<file path="src/rtl/binary_2_gray_4bit.sv">
// Binary-to-Gray converter with a registered Gray stage, a combinational
// Gray-to-binary decode of that stage, a single-bit-step flag and a sticky round-trip error flag.
module binary_2_gray_4bit #(
  parameter int WIDTH = 4
) (
  input  logic [WIDTH-1:0] B,
  output logic [WIDTH-1:0] G,
  input  logic             clk,
  input  logic             rst,
  output logic [WIDTH-1:0] G_q,
  output logic [WIDTH-1:0] B_dec,
  output logic             step_ok,
  output logic             err
);

  logic [WIDTH-1:0] gray_q, gray_d;
  logic [WIDTH-1:0] bin_q, bin_d;
  logic             step_ok_q, step_ok_d;
  logic             err_q, err_d;

  logic [WIDTH-1:0] gray_diff;
  logic             one_bit_change;
  logic             round_trip_bad;

  // Pure per-bit XOR, so an X/Z on one B bit only disturbs the G bits it feeds.
  assign G = B ^ (B >> 1);

  // Each decoded bit is the XOR of all Gray bits at or above it; writing it
  // this way avoids a bit-to-bit dependency chain inside one vector.
  for (genvar i = 0; i < WIDTH; i++) begin : g_dec
    assign B_dec[i] = ^gray_q[WIDTH-1:i];
  end

  // Exactly one bit set: non-zero and clearing the lowest set bit leaves zero.
  assign gray_diff      = G ^ gray_q;
  assign one_bit_change = (gray_diff != '0) && ((gray_diff & (gray_diff - 1'b1)) == '0);

  // Compares the already-registered pair, so a mismatch is seen one cycle after the load.
  assign round_trip_bad = (B_dec != bin_q);

  // NOTE: every next-state signal gets a default before any condition, so no latch is inferred.
  always_comb begin
    gray_d    = G;
    bin_d     = B;
    step_ok_d = one_bit_change;
    err_d     = err_q | round_trip_bad;
  end

  // NOTE: state uses non-blocking assignments so all registers see pre-edge values.
  always_ff @(posedge clk) begin
    if (rst) begin
      gray_q    <= '0;
      bin_q     <= '0;
      step_ok_q <= 1'b0;
      err_q     <= 1'b0;
    end else begin
      gray_q    <= gray_d;
      bin_q     <= bin_d;
      step_ok_q <= step_ok_d;
      err_q     <= err_d;
    end
  end

  assign G_q     = gray_q;
  assign step_ok = step_ok_q;
  assign err     = err_q;

endmodule

</file>
<file path="config.mk">
export PLATFORM = ihp-sg13g2
export DESIGN_NAME = binary_2_gray_4bit
export DESIGN_NICKNAME = d
export VERILOG_FILES = /design/src/rtl/binary_2_gray_4bit.sv
export SDC_FILE = /design/constraint.sdc
export NUM_CORES = 1
export LEC_CHECK = 0
export BUFFER_PORTS_ARGS = -buffer_cell sg13g2_buf_2
export CAP_MARGIN = 20
export CORE_AREA = 25 25 88 91
export DETAILED_ROUTE_END_ITERATION = 10
export DIE_AREA = 0 0 113 116
export SYNTH_ARGS = -nofsm -noshare
export SYNTH_HDL_FRONTEND = slang
export SYNTH_SLANG_ARGS = --single-unit
</file>
<file path="constraint.sdc">
create_clock -name clk -period 0.8 [get_ports clk]
set_clock_uncertainty 0.05 [all_clocks]
set_input_delay 0.24 -clock clk [delete_from_list [all_inputs] [get_ports clk]]
set_output_delay 0.24 -clock clk [all_outputs]
set_load 0.02 [all_outputs]
</file>
# After elaboration in Yosys (flattened, before gate mapping)
# Index checks and enable logic that the tools add are counted.
dict set report word_totals {
  inputBits 6
  output_inout_bits 14
  wordCells 16
  reg_bits 10
}
dict set report classes {
  eq_ne 1
  bitwise 4
  reduce_logical 6
  addsub 1
}
# operator n
set op_table {}
lappend op_table {{4-bit AND} 1}
lappend op_table {{4-bit zero test} 1}
lappend op_table {{4-bit inequality test} 1}
lappend op_table {{4-bit nonzero test} 1}
lappend op_table {{4-bit parity} 1}
lappend op_table {{4-bit by 1-bit subtractor with 4-bit output, second input constant} 1}
lappend op_table {{4-bit by 3-bit XOR with 4-bit output} 1}
lappend op_table {{4-bit XOR} 1}
lappend op_table {{3-bit parity} 1}
lappend op_table {{2-bit parity} 1}
lappend op_table {{1-bit logical AND} 1}
lappend op_table {{1-bit bitwise OR} 1}

# Longest topological paths before layout
# Gate-level depths: netlist (run 1).
dict set report depth {
  ltp_word 6
  mapped_depth 5
}

# Least setup slack after synthesis (run 1)
# No wires, ideal clock.
dict set report synth_timing {
  kind {register to register}
  start {register gray_q[2], in the netlist G_q[2]}
  end {register err_q, in the netlist err}
  setup_slack_ps -454
  required_time_ps 626
  synth_period_minus_slack_ps 1254
  t_arrival_ps 1079
  n_path_buf 0
  setup_ps 124
  stages_incl_launch_ff 5
  path_cell_list {dfrbpq_1 > xor2_1 > xnor2_1 > xnor2_1 > a21oi_1}
}
dict set report synth_via {
  elab_chain_cells 3
}
# item line_no
set synth_lines {}
lappend synth_lines {{from (decl)} 16} ;# logic [WIDTH-1:0] gray_q, gray_d;
lappend synth_lines {{from (signal assigned)} 57} ;# gray_q <= gray_d;
lappend synth_lines {{2-bit parity} 31} ;# assign B_dec[i] = ^gray_q[WIDTH-1:i];
lappend synth_lines {{named net B_dec[2]} 11} ;# output logic [WIDTH-1:0] B_dec,
lappend synth_lines {{4-bit inequality test} 39} ;# assign round_trip_bad = (B_dec != bin_q);
lappend synth_lines {{1-bit bitwise OR} 46} ;# err_d = err_q | round_trip_bad;
lappend synth_lines {{to (signal assigned)} 60} ;# err_q <= err_d;
lappend synth_lines {{to (decl)} 19} ;# logic err_q, err_d;
# The timed path passes the listed nets, and every way through them passes these cells.
# A chain may end at the register's enable or synchronous reset.

# Worst setup path in the final report (run 1)
dict set report layout_timing {
  start {register gray_q[2], in the netlist G_q[2]}
  end {output B_dec[0]}
}
dict set report layout_via {
  elab_chain_cells 1
}
# item line_no
set layout_lines {}
lappend layout_lines {{4-bit parity} 31}
lappend layout_lines {{to (decl)} 11}
# No other way between the ends.

==> results of run 1 <==
kinds of logic (layout without fill, tap and decap cells):
family | Yosys count | after routing | share of synthesized area
other | 1 | 9 | 0.00837
flip-flops | 9 | 9 | 0.508
AND/OR/NAND/NOR | 13 | 13 | 0.144
XOR/XNOR | 15 | 15 | 0.251
AO/OA/AOI/OAI | 5 | 5 | 0.0565
buffers and inverters | 4 | 56 | 0.0314
metrics by stage:
step / area [um^2] / hold WS (ps) / util / setup TNS [ps]
final: 1720 / 187 / 0.429 / -1900
after global routing: 1720 / 188 / 0.429 / -2470
after global placement: 1180 / 255 / 0.295 / -1180
after detailed placement: 1180 / 267 / 0.295 / -1310
after floorplan: 927 / 243 / - / -1230
after CTS: 1670 / 186 / 0.418 / -1970
registers in the layout, summed over array words and instances (netlist names):
name / count
err: 1
step_ok: 1
G_q: 4
bin_q: 3
path summary, 6_finish.rpt:
kind / end / slack, ps / cells past startpoint
max: B_dec[0] / -310 / 4
min: step_ok / 190 / 2
max reg2reg: step_ok / -160 / 6
min reg2reg: err / 260 / 2
worst reg2reg max path: stages, from the launching register on:
cell and delay (ps):
dfrbpq_2 200, buf_1 80, xnor2_1 110, nor3_1 150
nor2b_2 60, or3_1 140, a21oi_2 60
final cells by class:
type | instances | area, um^2 | area share
inverter | 1 | 5.44 | 0.00317
clock buffer | 3 | 27.2 | 0.0158
sequential | 9 | 448 | 0.261
timing repair buffer | 51 | 760 | 0.442
tie | 9 | 65.3 | 0.0380
clock inverter | 1 | 5.44 | 0.00317
multi-input combinational | 33 | 406 | 0.237
cell usage after synthesis (all sizes together):
cell type,n,share of area
dfrbpq,9,0.51
xnor2,7,0.12
nor2,1,0.0084
tiehi,1,0.0084
a21oi,3,0.031
or3,2,0.031
buf,3,0.025
nor3,1,0.010
xor2,8,0.13
inv,1,0.0063
a21o,1,0.015
o21ai,1,0.010
nor2b,7,0.073
nand3,2,0.021
power by group through the flow:
stage                     combinational (W)  clock [W]  sequential, W
after floorplan                    0.000140          0       0.000677
after global placement             0.000272          0       0.000663
after detailed placement           0.000277          0       0.000663
after CTS                          0.000421   0.000185       0.000655
after global routing               0.000474   0.000201       0.000658
final                              0.000435   0.000180       0.000657
cells in the final DEF, fill, tap and decap left out, types with 2 or more instances in the layout:
cell	instances
nand3_1	2
buf_8	13
dfrbpq_1	5
xor2_1	8
xnor2_1	7
tiehi	9
inv_1	2
buf_2	17
a21oi_2	2
dfrbpq_2	4
buf_16	4
nor2b_1	6
buf_1	20
routing by layer:
metal   vias up  global-route usage  wire, um  part of all wire
Metal2      203              0.0619      1220              0.54
Metal5        -                   0         0                 0
Metal1      267                   -         -                 -
Metal3        0              0.0423      1020              0.46
Metal4        0                   0         0                 0
timing repair:
action	4_1_cts	5_1_grt
setup buffers	20	6
cloned	0	0
setup endpoints to repair	13	14
pin swaps	11	5
gates resized for setup	30	9
==> reports/metrics.csv, run 1 <==
metric,value,unit
fmax,898,MHz
rows,17,
synth_cells,47,
setup_viol,13,
p_switching,0.000288,W
cts_root_buf,buf_2,
cts_tree,done,
place_ws,-254,ps
internal-power,0.000984,W
start_kind,register,
grt_pass1_wl,3.57,mm
dp_hpwl,1.61,mm
drv_fanout,0,
fill_cells,254,
synth_area,867,um^2
ios,20,
tap_cells,0,
grt_max_degree,7,
min_period_over_period,1.39,
finalHoldViolCount,0,
place_inst,85,
hp-start,rst,
grt_overflow,0,
status,"finished, violations left",
crit_required,510,ps
critPathMaxStageDelay,200,ps
avgViaCountPerCell,4.39,
postCtsHoldBufs,0,
ys.warnings.count,1,
finalWorstPathRequiredPeriod,1110,ps
totalWireLength,2.24,mm
fin_cells,107,
slew_headroom,0.948,
slowest_stage,dfrbpq_2,
cts_sinks,9,
p_leak,159,nW
drt-initial-drc-count,14,
gp_congestion,0.515,
failed_checks,setup timing,
ys_types,15,
dr.pass1.iters,3,
crit_path_end_kind,output pin,
die_area,0.0131,mm^2
drc_errors,0,
vias,470,
dieHeight,116,um
diodes,0,
routedWlPerCell,21.0,um
drive_gt1_frac,0.393,
pwr-share-comb,0.342,
swShare,0.226,
clkSlewWorstSetupHoldPaths,60,ps
power_density,740,mW/mm^2
area_growth,98.1,%
core,0.00401,mm^2
nNetsFinal,114,
pwr-share-clk,0.141,
place.port_buffers,19,
crit_start,G_q[2],
tightest_slew,130,ps
die-width,113,um
cts_buffers,3,
critPathKind,register to output pin,
cts.path.max_buffers,2,
clk_latency,160,ps
grt_pass1_vias,554,
cap_violations,0,
crit_fanout,2,
h-tree-depth,1,
track_usage,0.0256,
setup_slack,-313,ps
crit_path_cell_trace,"xor2_1, buf_1, xnor2_1, buf_2",
hold_path.class,input pin to register,
slew_viol_final,0,
synth_area_per_cell,18.5,um^2
crit_arrival,820,ps
ant_nets,0,
cpLargestDelayFamily,buffers and inverters,
regToRegStartpoint,G_q[1],
p_seq_frac,0.516,
worst-path-buf-inv,2,
p_total,0.00127,W
rsz0062_at_grt,yes,
start_util,0.216,
antenna_found_initial,0,
ys_seq_area_frac,0.508,
ys_seq_elements,9,
peakVddDrop,5.46,mV
No activity file was read; power rests on OpenSTA's default activity.
==> inputs of run 2 (changes only) <==
Clock period 0.8 ns to 1.08 ns, I/O delays scaled along.
==> run 2 against run 1 <==
  * Non-clock buffer count fell by 22
  * Count of clock-buffer cells in the layout unchanged
  * The run still ends with setup timing unresolved
  * Register-to-register slack better by 230 ps
  * Power is 36% lower
  * Global-route usage decreased by 0.56 points
  * First-iteration DRC count rose by 140%
  * Sequential power down 26%
  * Final area down 30%
  * Clock power fell by 26%
  * Via count is 21% lower
  * Die area unchanged
  * Cell count fell by 21%
==> reports/metrics.csv, run 2 (same netlist as run 1, synthesis figures left out) <==
metric,value,unit
metal3_usage,0.0353,
crit_path_cell_trace,"xor2_1, buf_2, xor2_1, buf_2",
slew_headroom,0.943,
core,0.00401,mm^2
r2r_end,err,
crit_path_end_kind,output pin,
clkSlewWorstSetupHoldPaths,60,ps
p_leak,178,nW
drv_fanout,0,
crit_required,710,ps
dieHeight,116,um
min_period_over_period,1.12,
status,"finished, violations left",
rows,17,
use_metal4,0,
crit_fanout,2,
min_to,G_q[3],
totalWireLength,1.80,mm
gp_congestion,0.514,
grt.busiest_layer,Metal2,
ios,20,
layout_common_cells,"buf_2 (22), tiehi (9), dfrbpq_1 (8), xor2_1 (8), buf_1 (8)",
regToRegStartpoint,G_q[2],
cpLargestDelayFamily,XOR/XNOR gates,
drt-initial-drc-count,33,
area_growth,39.1,%
drc_errors,0,
cts_root_buf,buf_2,
power_density,678,mW/mm^2
stdcell_area,0.00121,mm^2
routedWlPerCell,21.2,um
layout_commonest_cell,buf_2,
setup_viol,3,
peakVddDrop,2.12,mV
hold_path_depth,2,
finalWorstPathRequiredPeriod,1210,ps
hold_path.class,input pin to register,
reg2regPathDepth,6,
largest_reg_flops,4,
tightest_slew,143,ps
critPathKind,register to output pin,
nNetsFinal,92,
grt_pass1_vias,415,
crit_arrival,840,ps
die_area,0.0131,mm^2
place.port_buffers,19,
start_kind,register,
h-tree-depth,1,
start_util,0.216,
worst_hold_slack,221,ps
slowest_stage,dfrbpq_1,
cts_tree,done,
clk_latency,160,ps
rrSetupSlack,70,ps
cts_sinks,9,
grt_overflow,0,
cts_buffers,3,
slew_viol_final,0,
rsz0062_at_grt,yes,
dpl_cell_area,0.00113,mm^2
metal2_usage,0.0454,
dr.pass1.iters,2,
grt_pass1_wl,2.69,mm
postCtsHoldBufs,0,
drive_gt1_frac,0.306,
critPathMaxStageDelay,200,ps
fmax,824,MHz
dp_hpwl,1.55,mm
failed_checks,setup timing,
hp-start,rst,
die-width,113,um
cts.path.max_buffers,2,
worst-path-buf-inv,2,
cap_violations,0,
ant_nets,0,
tap_cells,0,
avgViaCountPerCell,4.35,
diodes,0,
antenna_found_initial,0,
vias,370,
track_usage,0.0200,
finalHoldViolCount,0,
grt_max_degree,9,
setup_slack,-134,ps
p_total,0.000819,W
==> run 2: changes by cell type in the layout (fill, tap and decap cells not counted), sizes merged <==
cell	change
buf	-22
==> run 2: worst max path at each step <==
stage | startpoint | endpoint | slack [ps] | cells after the start
2_1_floorplan | G_q[2] | err | -150 | 4
3_3_place_gp | B[2] | step_ok | -20 | 6
3_5_place_dp | B[2] | step_ok | -50 | 6
4_1_cts | G_q[3] | B_dec[1] | -140 | 4
5_1_grt | G_q[3] | B_dec[1] | -210 | 4
6_report | G_q[3] | B_dec[1] | -130 | 4
==> run 2: per-stage QoR <==
stage / setup TNS (ps) / cells / util / setup WS [ps]
CTS: -388 / 84 / 0.294 / -142
detailed placement: -79.2 / 78 / 0.281 / -52.6
global placement: -29.6 / 78 / 0.281 / -22.9
floorplan: -360 / 55 / - / -146
global route: -570 / 85 / 0.301 / -206
finish: -329 / 85 / 0.301 / -134
==> run 2: worst register-to-register path: stages, from the launching register on <==
cell and delay (ps):
dfrbpq_2 200, xor2_1 120, buf_2 110, buf_2 90, or3_2 170, a21oi_1 80, a21oi_1 70
==> run 2: final cells by class <==
type | count | area [um^2]
tie | 9 | 65.3
clock inverter | 1 | 5.44
multi-input combinational | 33 | 392
clock buffer | 3 | 27.2
fill | 286 | 2800
sequential | 9 | 443
inverter | 1 | 5.44
timing repair buffer | 29 | 269
==> run 2: layer usage <==
layer	routed length (um)	vias to the layer above
Metal5	0	-
Metal4	1	0
Metal3	904	2
Metal2	892	144
Metal1	-	224
==> run 2: timing repair <==
action,CTS,global route
endpoints found under the hold margin,0,0
resized for setup,0,3
setup buffers,2,1
endpoints found under the setup margin,4,4
pin swaps,2,4
==> run 2: where the power goes <==
group          total (W)  internal [W]  switching [W]
sequential      0.000484      0.000475     0.00000821
clock           0.000134     0.0000580      0.0000755
combinational   0.000201     0.0000974       0.000104
